[src/rtl/prsnt_pwr_seq.sv]
// Slot power sequencer: enables slot power on card insertion, waits for
// power-good, releases slot reset after a settle delay, and handles
// card removal, host power-down requests and power-good faults.
module prsnt_pwr_seq #(
  parameter logic [15:0] PGOOD_TMO = 16'd100,
  parameter logic [15:0] RST_DLY   = 16'd20,
  parameter logic [15:0] OFF_DLY   = 16'd5
) (
  input  logic       iCLK,
  input  logic       iRst_n,
  input  logic       iTick,
  input  logic       iPrsnt,
  input  logic       iPwrgd,
  input  logic       iForce_off,
  output logic       oPwr_en,
  output logic       oRst_n,
  output logic       oFault,
  output logic [2:0] oState,
  output logic       oPrsnt_chg
);

  typedef enum logic [2:0] {
    ST_IDLE    = 3'd0,
    ST_WAIT_PG = 3'd1,
    ST_RST_DLY = 3'd2,
    ST_ON      = 3'd3,
    ST_PWR_OFF = 3'd4,
    ST_FAULT   = 3'd5
  } state_t;

  state_t      state_q, state_d;
  logic [15:0] cnt_q, cnt_d;
  logic        pwr_en_q;
  logic        rst_n_q;
  logic        fault_q;
  logic        prsnt_q;
  logic        prsnt_chg_q;
  logic        drop;

  assign drop = !iPrsnt | iForce_off;

  // Next-state decode; drop always takes priority over timeouts and power-good loss.
  always_comb begin
    state_d = state_q;
    case (state_q)
      ST_IDLE: begin
        if (iPrsnt && !iForce_off) state_d = ST_WAIT_PG;
      end
      ST_WAIT_PG: begin
        if (drop)                    state_d = ST_PWR_OFF;
        else if (iPwrgd)             state_d = ST_RST_DLY;
        else if (cnt_q == PGOOD_TMO) state_d = ST_FAULT;
      end
      ST_RST_DLY: begin
        if (drop)                    state_d = ST_PWR_OFF;
        else if (!iPwrgd)            state_d = ST_FAULT;
        else if (cnt_q == RST_DLY)   state_d = ST_ON;
      end
      ST_ON: begin
        if (drop)                    state_d = ST_PWR_OFF;
        else if (!iPwrgd)            state_d = ST_FAULT;
      end
      ST_PWR_OFF: begin
        if (cnt_q == OFF_DLY)        state_d = ST_IDLE;
      end
      ST_FAULT: begin
        if (!iPrsnt)                 state_d = ST_IDLE;
      end
      default:                       state_d = ST_IDLE;
    endcase
  end

  // Tick counter restarts on every state change and saturates instead of wrapping.
  always_comb begin
    cnt_d = cnt_q;
    if (state_d != state_q)                cnt_d = 16'd0;
    else if (iTick && cnt_q != 16'hFFFF)   cnt_d = cnt_q + 16'd1;
  end

  // State, counter and all outputs update together so outputs never lag the state.
  always_ff @(posedge iCLK or negedge iRst_n) begin
    if (!iRst_n) begin
      state_q     <= ST_IDLE;
      cnt_q       <= 16'd0;
      pwr_en_q    <= 1'b0;
      rst_n_q     <= 1'b0;
      fault_q     <= 1'b0;
      prsnt_q     <= 1'b0;
      prsnt_chg_q <= 1'b0;
    end else begin
      state_q     <= state_d;
      cnt_q       <= cnt_d;
      pwr_en_q    <= (state_d == ST_WAIT_PG) || (state_d == ST_RST_DLY) ||
                     (state_d == ST_ON);
      rst_n_q     <= (state_d == ST_ON);
      fault_q     <= (state_d == ST_FAULT);
      prsnt_q     <= iPrsnt;
      prsnt_chg_q <= iPrsnt ^ prsnt_q;
    end
  end

  assign oPwr_en    = pwr_en_q;
  assign oRst_n     = rst_n_q;
  assign oFault     = fault_q;
  assign oState     = state_q;
  assign oPrsnt_chg = prsnt_chg_q;

endmodule

[config.mk]
export PLATFORM = ihp-sg13g2
export DESIGN_NAME = prsnt_pwr_seq
export DESIGN_NICKNAME = d
export VERILOG_FILES = /design/src/rtl/prsnt_pwr_seq.sv
export SDC_FILE = /design/constraint.sdc
export NUM_CORES = 1
export LEC_CHECK = 0
export BUFFER_PORTS_ARGS = -buffer_cell sg13g2_buf_2
export CAP_MARGIN = 20
export CORE_UTILIZATION = 60
export CTS_CLUSTER_DIAMETER = 200
export DETAILED_ROUTE_END_ITERATION = 7
export PLACE_DENSITY = 0.83
export SYNTH_ARGS = -nofsm -noshare
export SYNTH_HDL_FRONTEND = slang
export SYNTH_SLANG_ARGS = --single-unit
[constraint.sdc]
create_clock -name iCLK -period 2.5 [get_ports iCLK]
set_input_delay 0.375 -clock iCLK [delete_from_list [all_inputs] [get_ports iCLK]]
set_output_delay 0.375 -clock iCLK [all_outputs]
set_load 0.05 [all_outputs]
# [Word level (Yosys, flattened, before mapping)]
# Cells that the tools add are included.
[totals] output_inout_bits=7 register_bits=24
[classes] n_reduce_logical=8 muxes=14 eq_ne=14 addsub=1 bitwise_logic=2
[op_table] operator="two-way mux 3 bit" count=11
[op_table] operator="two-way mux 16 bit" count=2
[op_table] operator="one-hot mux 3 bit (6 select lines)" count=1
[op_table] operator="adder 16 x 1 -> 16 bit, second input constant" count=1
[op_table] operator="== test 16 x 3 -> 1 bit, second input constant" count=1
[op_table] operator="== test 16 x 5 -> 1 bit, second input constant" count=1
[op_table] operator="== test 16 x 7 -> 1 bit, second input constant" count=1
[op_table] operator="inequality test 16 bit, second input constant" count=1
[op_table] operator="== test 3 x 2 -> 1 bit, second input constant" count=4
[op_table] operator="== test 3 bit, second input constant" count=3
[op_table] operator="== test 3 x 1 -> 1 bit, second input constant" count=2
[op_table] operator="zero test 3 bit" count=1
[op_table] operator="inequality test 3 bit" count=1
[op_table] operator="logical AND 1 bit" count=2
[op_table] operator="zero test 1 bit" count=2
[op_table] operator="logical OR 1 bit" count=2
[op_table] operator="nonzero test 2 bit" count=1
[op_table] operator="OR 1 bit" count=1
[op_table] operator="bitwise XOR 1 bit" count=1

# [Longest topological paths before layout]
# Gate-level depths: netlist (run 1).
[depth] depth_word=8 mapped_depth=7 ltp_nobuf=6

# [Worst setup path after synthesis (run 1)]
# OpenSTA, ideal clock, no wires.
[synth_path] kind="input -> register" from="input port iPrsnt" to="register cnt_q[4]" setup_time_ps=116 cell_stages=7 slack_ps=1243 required_ps=2384 arrival_time_ps=1141 path_cell_list="nor2b_1 nand2_1 a21o_1 a221oi_1 buf_4 buf_4 and2_1"
[synth_via] elab_chain_cells=6 elab_cells_between_ends=12 cone_classes="eq/ne: 1; mux: 7; bitwise: 1; reduce/logical: 3"
[synth_lines] item="from (decl)" line_no="12" source="input logic iPrsnt,"
[synth_lines] item="zero test 1 bit"
[synth_lines] item="OR 1 bit" line_no="40" source="assign drop = !iPrsnt | iForce_off;"
[synth_lines] item="two-way mux 3 bit, on equally long branches" line_no="60, 50, 55"
[synth_lines] item="one-hot mux 3 bit (6 select lines) *" line_no="45" source="case (state_q)"
[synth_lines] item="inequality test 3 bit *" line_no="76" source="if (state_d != state_q) cnt_d = 16'd0;"
[synth_lines] item="two-way mux 16 bit or nonzero test 2 bit (tied branches)"
[synth_lines] item="to (signal assigned)" line_no="92" source="cnt_q <= cnt_d;"
[synth_lines] item="to (decl)" line_no="32" source="logic [15:0] cnt_q, cnt_d;"
# Every way passes the cells marked *; elsewhere a longest branch is shown, timed or not.
# A chain may end at the register's enable or synchronous reset.

# [Final worst setup path (run 1)]
[layout_path] from="register cnt_q[6]" to="register cnt_q[14]"
[layout_via] elab_chain_cells=7 elab_cells_between_ends=18 cone_classes="add/sub: 1; eq/ne: 5; mux: 10; reduce/logical: 2"
[layout_lines] item="== test 16 x 5 -> 1 bit or == test 16 x 7 -> 1 bit (tied branches)" line_no="57, 52"
[layout_lines] item="two-way mux 3 bit, on equally long branches" line_no="57, 52"
[layout_lines] item="two-way mux 3 bit, on equally long branches" line_no="56, 51"
[layout_lines] item="two-way mux 3 bit, on equally long branches" line_no="55, 50"
[layout_lines] item="one-hot mux 3 bit (6 select lines)" line_no="45"
[layout_lines] item="inequality test 3 bit" line_no="76"
[layout_lines] item="two-way mux 16 bit or nonzero test 2 bit (tied branches)"
# Parallel ways exist; a longest one is shown, timed or not. The select of a mux whose other input is x is not followed.

==> impl_metrics.csv, run 1 <==
group,metric,value,unit
outcome,status,"finished clean",
setup_path,worstPathRequired,2590,ps
setup_path,reg2reg_depth,5,
layout,diodes,0,
sta,finalCritPeriodShare,0.5375,
logic_synthesis,postSynthCellCount,140,
routing,wirelength_metal2,1958,microns
worst_hold_path,hp-class,"reg2reg",
logic_synthesis,synth_area,2370,sq um
routing,drc,0,
logic_synthesis,synth_area_leaders,"dfrbpq_1 50%, and2_1 4.6%, and3_1 4.3%",
routing,drt_iter0_drc,61,
setup_path,r2r_setup_slack,1160,ps
routing,wl_metal3,1552,microns
floorplanning,ios,13,
setup_path,critical_path.max_fanout,7,
logic_synthesis,yosysTopAreaCellShare,0.4962,
global_routing,track_usage,0.05831,
logic_synthesis,syn_area_per_cell,16.93,sq um
routing,wl_per_cell,22.52,microns
sta,tightestPinTransition,258.9,ps
global_routing,grt_max_degree,9,
setup_path,critPathKind,"reg2reg",
clock_tree,postCtsSetupRepairBufs,0,
logic_synthesis,synth_flop_cell,"dfrbpq_1",
sta,clock_skew,11.38,ps
floorplanning,fp-row-count,16,
routing,vias,1044,
worst_hold_path,holdCritStartpoint,"prsnt_q",
placed_design,dp_hpwl,2768,microns
routing,first_pass_iters,4,
clock_tree,cts_hold_buffers,0,
placed_design,place.gp.congestion,0.4671,
logic_synthesis,yosysSeqAreaShare,0.4962,
sta,max_freq,744.2,MHz
routing,postRouteAntennaNets,0,
clock_tree,htree_levels,2,
logic_synthesis,synth_compound_area_frac,0.08957,
floorplanning,die_width,97.85,microns
placed_design,place_ws,1048,ps
sta,maxSlewViolCount,0,
placed_design,io_buffers,12,
setup_path,reg2reg_from,"cnt_q[6]",
setup_path,r2r-end,"cnt_q[14]",
logic_synthesis,ys_top_cells_by_count,"24 x dfrbpq_1, 12 x and2_1, 9 x a21oi_1, 9 x nand3_1, 9 x nand4_1",
sta,rsz0062_at_grt,"no",
setup_path,start_kind,"flip-flop",
logic_synthesis,yosysWarningCount,1,
logic_synthesis,ys_types,29,
logic_synthesis,synth_comb_area_leader,"simple AND/OR/NAND/NOR gates",
power,leakage,86.95,nW
routing,dr_wl_metal4,92,microns
sta,slew-limit-headroom,0.8968,
sta,drv_fanout,0,
global_routing,grt_pass1_wl,6170,microns
clock_tree,cts_buffer_depth,2,
setup_path,crit_arrival,1430,ps
clock_tree,cts_tree,"built",
sta,setup_tns,0,ps
logic_synthesis,yosys.area_share.simple,0.3277,
logic_synthesis,synth-xor-area-share,0.04288,
logic_synthesis,synth.most_common_cell,"dfrbpq_1",
power,worst_ir_drop_vdd,3.972,mV
power,p_per_area,365.2,nW/um^2
clock_tree,path_clk_slew,70,ps
power,power,0.9243,mW
sta,hold_viol,0,
layout,drive_gt1_frac,0.1375,
logic_synthesis,yosysTopAreaCell,"dfrbpq_1",
sta,fin_ws,1156,ps
global_routing,grt_antenna_before_repair,0,
floorplanning,core-area,3774,sq um
routing,viasPerCell,6.525,
floorplanning,start_util,0.6279,
setup_path,startpoint,"cnt_q[6]",
floorplanning,n_tap_cell,0,
clock_tree,clock_latency,200,ps
layout,area_growth,6.815,%
global_routing,grt_pass1_vias,1092,
logic_synthesis,synthMuxAreaShare,0.01531,
clock_tree,clock-sinks,24,
setup_path,endpoint_kind,"flip-flop",
logic_synthesis,synth_seq_cells,24,
setup_path,cp-endpoint,"cnt_q[14]",
layout,nets,168,
routing,wirelength,3603,microns
logic_synthesis,syn-num-nets,146,
flow_run,drv_cap,0,
clock_tree,cts-buffers-inserted,5,
floorplanning,die_area,9574,sq um
floorplanning,die_y,97.85,microns
global_routing,globalRouteOverflowTotal,0,
clock_tree,ctsResizeCount,0,
sta,post-route-min-period,1344,ps
clock_tree,root_buffer,"buf_2",
sta,finalSetupViolCount,0,
==> worst max-delay path, stage by stage (launching register included) <==
cell and delay, ps:
dfrbpq_1 270, nand4_1 280, nor4_2 250, and3_1 200, mux2_1 170, and2_1 70
==> where the power goes <==
part | internal [mW] | total (mW) | switching, mW
Sequential | 0.580 | 0.618 | 0.0386
Clock | 0.0399 | 0.112 | 0.0716
Combinational | 0.0755 | 0.194 | 0.119
Total | 0.695 | 0.924 | 0.229
==> layer usage <==
layer	GRT usage	part of all wire	vias up
Metal1	-	-	559
Metal2	0.1545	0.54	461
Metal3	0.08745	0.43	24
Metal4	0	0.026	0
Metal5	0	0	-
==> metrics by stage <==
step	hold slack, ps	instances	cell area, sq um	util
6_report	273.6	160	2531	0.6707
3_3_place_gp	251.4	155	2486	0.6587
4_1_cts	278.9	160	2531	0.6707
5_1_grt	255.2	160	2531	0.6707
3_5_place_dp	259.3	155	2486	0.6587
2_1_floorplan	238.4	140	2370	-
==> cell type report <==
class	count	area, sq um
fillers	193	1243
flip-flops and latches	24	1176
multi-input cells	107	1127
repair buffers	17	145.2
clock buffers	5	45.36
inverters	7	38.10
==> worst min-delay path by stage <==
stage | endpoint | slack, ps | cells after the start
finish | oPrsnt_chg | 270 | 1
global route | prsnt_q | 260 | 1
CTS | prsnt_q | 280 | 1
detailed placement | oPrsnt_chg | 260 | 1
global placement | oPrsnt_chg | 250 | 1
floorplan | oPrsnt_chg | 240 | 1
==> kinds of logic after synthesis <==
logic type	after synthesis
compound gates	21
xor+xnor	7
buf+inv	9
flops	24
mux	2
simple gates	77
==> registers in the layout (all words and copies together), names as in the netlist <==
signal	count
oState	3
oPrsnt_chg	1
oRst_n	1
oPwr_en	1
oFault	1
cnt_q	16
prsnt_q	1
==> cell usage in the layout, fill, tap and decap left out, types with 6 or more instances in the layout <==
master / n
a21oi_1: 9
and2_1: 12
and3_1: 8
buf_2: 17
dfrbpq_1: 24
inv_1: 7
nand3_1: 9
nand4_1: 9
nor2_1: 7
nor3_1: 6
o21ai_1: 6
xnor2_1: 6
Power figures use the tool's default switching activity.
==> inputs of run 2 (changes only) <==
--- a/config.mk
+++ b/config.mk
@@ -7,10 +7,10 @@
 export LEC_CHECK = 0
 export BUFFER_PORTS_ARGS = -buffer_cell sg13g2_buf_2
 export CAP_MARGIN = 20
-export CORE_UTILIZATION = 60
+export CORE_UTILIZATION = 58
 export CTS_CLUSTER_DIAMETER = 200
 export DETAILED_ROUTE_END_ITERATION = 7
-export PLACE_DENSITY = 0.83
+export PLACE_DENSITY = 0.8
 export SYNTH_ARGS = -nofsm -noshare
 export SYNTH_HDL_FRONTEND = slang
 export SYNTH_SLANG_ARGS = --single-unit
==> constraint.sdc (replaced) <==
create_clock -name iCLK -period 1.4 [get_ports iCLK]
set_input_delay 0.21 -clock iCLK [delete_from_list [all_inputs] [get_ports iCLK]]
set_output_delay 0.21 -clock iCLK [all_outputs]
set_load 0.05 [all_outputs]
==> impl_metrics.csv, run 2 (synthesis gave the netlist of run 1 again) <==
group,metric,value,unit
placed_design,io_buffers,12,
floorplanning,start_util,0.6184,
global_routing,track_usage,0.06154,
setup_path,cp_slowest_cell,"dfrbpq_1",
sta,maxSlewViolCount,0,
routing,postRouteAntennaNets,0,
routing,dr.max_layer_used,"Metal4",
floorplanning,ios,13,
routing,wirelength,3799,microns
global_routing,grt_max_degree,9,
power,leakage,90.18,nW
placed_design,dpl_cell_area,2508,sq um
sta,clock_skew,7.614,ps
clock_tree,cts_buffer_depth,2,
floorplanning,core-area,3832,sq um
global_routing,grt_pass1_wl,6494,microns
sta,max_freq,789.2,MHz
routing,wl_per_cell,22.89,microns
floorplanning,die_width,98.92,microns
setup_path,critical_path.max_fanout,4,
sta,hold_viol,0,
worst_hold_path,hp-class,"in2reg",
routing,first_pass_iters,4,
power,worst_ir_drop_vdd,3.598,mV
layout,largest_register_ffs,16,
sta,finalCritPeriodShare,0.9050,
sta,slew-limit-headroom,0.8978,
setup_path,start_kind,"flip-flop",
routing,viasPerCell,6.825,
power,p_per_area,645.7,nW/um^2
sta,finalSetupViolCount,0,
global_routing,grt_antenna_before_repair,0,
clock_tree,cts_hold_buffers,0,
floorplanning,die_area,9785,sq um
clock_tree,clock-sinks,24,
layout,final_core_util,0.6738,
setup_path,crit_arrival,1350,ps
setup_path,slowest_delay,210,ps
layout,fin_area,2582,sq um
clock_tree,clock_latency,200,ps
placed_design,place.gp.congestion,0.4499,
outcome,status,"finished clean",
layout,diodes,0,
clock_tree,htree_levels,2,
layout,layout_commonest_cell,"dfrbpq_1",
sta,tightestPinTransition,256.1,ps
layout,nets,174,
setup_path,path_cells,"nor4_1, nand4_1, buf_1, o21ai_1, nand3_1, inv_1, and2_1",
setup_path,endpoint_kind,"flip-flop",
setup_path,path_delay_family,"simple AND/OR/NAND/NOR gates",
floorplanning,n_tap_cell,0,
global_routing,grt_pass1_vias,1146,
setup_path,critPathKind,"reg2reg",
routing,vias,1133,
clock_tree,path_clk_slew,70,ps
clock_tree,cts_tree,"built",
flow_run,drv_cap,0,
sta,drv_fanout,0,
layout,drive_gt1_frac,0.1386,
sta,rsz0062_at_grt,"no",
clock_tree,cts-buffers-inserted,5,
routing,drc,0,
routing,dr_wl_metal4,176,microns
layout,area_growth,8.959,%
setup_path,worstPathRequired,1480,ps
floorplanning,fp-row-count,16,
routing,drt_iter0_drc,101,
routing,wl_metal3,1675,microns
layout,top_register,"cnt_q",
global_routing,globalRouteOverflowTotal,0,
layout,final_cell_mix,"24 x dfrbpq_1, 17 x buf_2, 12 x and2_1, 10 x buf_1",
sta,post-route-min-period,1267,ps
floorplanning,die_y,98.92,microns
clock_tree,root_buffer,"buf_2",
setup_path,worst-path-buf-inv,2,
sta,setup_tns,0,ps
routing,wirelength_metal2,1947,microns
placed_design,dp_hpwl,2875,microns
-- run 2: changes by cell type in the layout (fill, tap and decap cells not counted), sizes merged --
cell | before | now
buf | 22 | 28
-- run 2: stage by stage --
step                std cells  hold slack (ps)  total power [mW]  setup WS [ps]
floorplan                 140            238.4             1.375          226.9
global placement          158            252.0             1.455          145.9
detailed placement        158            253.5             1.468          107.7
CTS                       163            115.7             1.667          113.2
global route              166            102.8             1.747          2.416
finish                    166            124.6             1.667          133.0
-- run 2: final cells by class --
type | instances | area [sq um]
sequential | 24 | 1176
inverter | 7 | 38.10
fill | 192 | 1250
multi-input combinational | 107 | 1127
clock buffer | 5 | 45.36
timing repair buffer | 23 | 196.0
-- run 2: power by group --
group / switching, mW / internal (mW)
Combinational: 0.218 / 0.140
Clock: 0.137 / 0.0716
Sequential: 0.0653 / 1.03
Total: 0.421 / 1.25
-- run 2: final timing paths --
check                           from          to  slack (ps)  depth (start not counted)
max                        cnt_q[10]      oFault         130                          7
max in group asynchronous     iRst_n   cnt_q[12]         870                          2
min in group asynchronous     iRst_n    cnt_q[2]         250                          1
min                           iPrsnt     prsnt_q         120                          1
max reg2reg                cnt_q[10]      oFault         130                          7
min reg2reg                  prsnt_q  oPrsnt_chg         270                          1
-- run 2: repair_timing --
action | in CTS | in global routing
setup endpoints to repair | 0 | 7
setup buffers | 0 | 3
gates resized for setup | 0 | 0
-- run 2: routing by layer --
| layer | up-vias | track usage |
|---|---|---|
| Metal5 | - | 0 |
| Metal4 | 0 | 0.006160 |
| Metal3 | 39 | 0.08931 |
| Metal2 | 520 | 0.1607 |
| Metal1 | 574 | - |
==> inputs of run 3 (changes only) <==
--- a/config.mk
+++ b/config.mk
@@ -7,10 +7,9 @@
 export LEC_CHECK = 0
 export BUFFER_PORTS_ARGS = -buffer_cell sg13g2_buf_2
 export CAP_MARGIN = 20
-export CORE_UTILIZATION = 58
+export CORE_UTILIZATION = 32
 export CTS_CLUSTER_DIAMETER = 200
 export DETAILED_ROUTE_END_ITERATION = 7
-export PLACE_DENSITY = 0.8
 export SYNTH_ARGS = -nofsm -noshare
 export SYNTH_HDL_FRONTEND = slang
 export SYNTH_SLANG_ARGS = --single-unit
==> impl_metrics.csv, run 3 (synthesis gave the netlist of run 1 again) <==
group,metric,value,unit
sta,max_freq,799.7,MHz
floorplanning,start_util,0.3335,
global_routing,grt_antenna_before_repair,0,
routing,drc,0,
sta,worst_hold_slack,138.5,ps
clock_tree,clock-sinks,24,
layout,layout_commonest_cell,"dfrbpq_1",
clock_tree,cts_buffer_depth,2,
sta,finalSetupViolCount,0,
outcome,status,"finished clean",
layout,final_cell_mix,"24 x dfrbpq_1, 13 x buf_1, 12 x and2_1, 12 x buf_2",
global_routing,track_usage,0.04096,
sta,tightestPinTransition,240.6,ps
power,leakage,288.6,nW
sta,finalCritPeriodShare,0.8932,
clock_tree,cts-buffers-inserted,5,
routing,drt_iter0_drc,61,
global_routing,grt_pass1_vias,1137,
setup_path,start_kind,"flip-flop",
routing,wirelength,3927,microns
layout,nets,176,
worst_hold_path,hp-class,"in2reg",
floorplanning,die_width,121.1,microns
clock_tree,root_buffer,"buf_4",
layout,fin_area,2627,sq um
power,p_per_area,664.1,nW/um^2
clock_tree,cts_tree,"built",
setup_path,endpoint_kind,"flip-flop",
power,worst_ir_drop_vdd,4.125,mV
setup_path,r2r_setup_slack,150,ps
sta,post-route-min-period,1250,ps
floorplanning,die_y,121.1,microns
sta,maxSlewViolCount,0,
global_routing,grt_max_degree,9,
routing,dr_wl_metal4,73,microns
sta,setup_tns,0,ps
routing,wl_per_cell,23.38,microns
setup_path,critical_path.max_fanout,6,
routing,wl_metal3,1864,microns
sta,clock_skew,5.261,ps
layout,diodes,0,
floorplanning,die_area,14650,sq um
setup_path,worstPathRequired,1480,ps
clock_tree,clock_latency,190,ps
global_routing,globalRouteOverflowTotal,0,
floorplanning,fp-row-count,22,
routing,vias,1125,
clock_tree,htree_levels,2,
layout,top_register,"cnt_q",
sta,hold_viol,0,
routing,viasPerCell,6.696,
setup_path,crit_arrival,1330,ps
layout,drive_gt1_frac,0.1369,
sta,rsz0062_at_grt,"no",
floorplanning,ios,13,
routing,first_pass_iters,4,
layout,area_growth,10.87,%
placed_design,place.gp.congestion,0.4403,
sta,slew-limit-headroom,0.9040,
global_routing,grt_pass1_wl,6768,microns
routing,wirelength_metal2,1989,microns
sta,drv_fanout,0,
flow_run,drv_cap,0,
routing,postRouteAntennaNets,0,
layout,largest_register_ffs,16,
placed_design,place_ws,88.23,ps
sta,fin_ws,149.6,ps
placed_design,dpl_cell_area,2529,sq um
placed_design,dp_hpwl,3017,microns
clock_tree,path_clk_slew,50,ps
floorplanning,n_tap_cell,0,
setup_path,critPathKind,"reg2reg",
floorplanning,core-area,7105,sq um
placed_design,io_buffers,12,
-- run 3: changes by cell type in the layout (fill, tap and decap cells not counted), sizes merged --
cell,previous run,this run
buf,28,30
-- run 3: through the flow --
stage | total power [mW] | instances | utilization
after floorplan | 1.375 | 140 | -
after global placement | 1.474 | 161 | 0.3560
after detailed placement | 1.479 | 161 | 0.3560
after CTS | 1.758 | 166 | 0.3662
after global routing | 1.847 | 168 | 0.3698
final | 1.745 | 168 | 0.3698
-- run 3: path summary, 6_finish.rpt --
check	start	end	cells past startpoint
max	cnt_q[2]	cnt_q[0]	6
max reg2reg	cnt_q[2]	cnt_q[0]	6
min reg2reg	prsnt_q	oPrsnt_chg	1
max in group asynchronous	iRst_n	oPwr_en	2
min	iPrsnt	prsnt_q	1
min in group asynchronous	iRst_n	cnt_q[0]	1
-- run 3: layout make-up --
class | count | area (sq um)
fill | 456 | 4478
sequential | 24 | 1176
multi-input combinational | 107 | 1138
timing repair buffer | 25 | 203.2
clock buffer | 5 | 72.58
inverter | 7 | 38.10
-- run 3: where the power goes --
part	internal [mW]	switching [mW]
sequential	1.04	0.0572
combinational	0.142	0.230
clock	0.132	0.143
-- run 3: repair_timing --
action / in CTS / in global routing
setup buffers: 0 / 2
endpoints found under the setup margin: 0 / 2
gates resized for setup: 0 / 1
hold buffers: 0 / 0
-- run 3: layer usage --
layer   global-route usage  vias up  part of all wire
Metal1                   -      581                 -
Metal2             0.09585      523              0.51
Metal3             0.07064       21              0.47
Metal4                   0        0             0.019
Metal5                   0        -                 0
-- run 3: critical path, stage by stage, from the launching register on --
cell and delay, ps:
dfrbpq_1 240, nor2b_1 160, nand4_1 210, nor3_1 150, a221oi_1 140, buf_1 160
and2_1 90
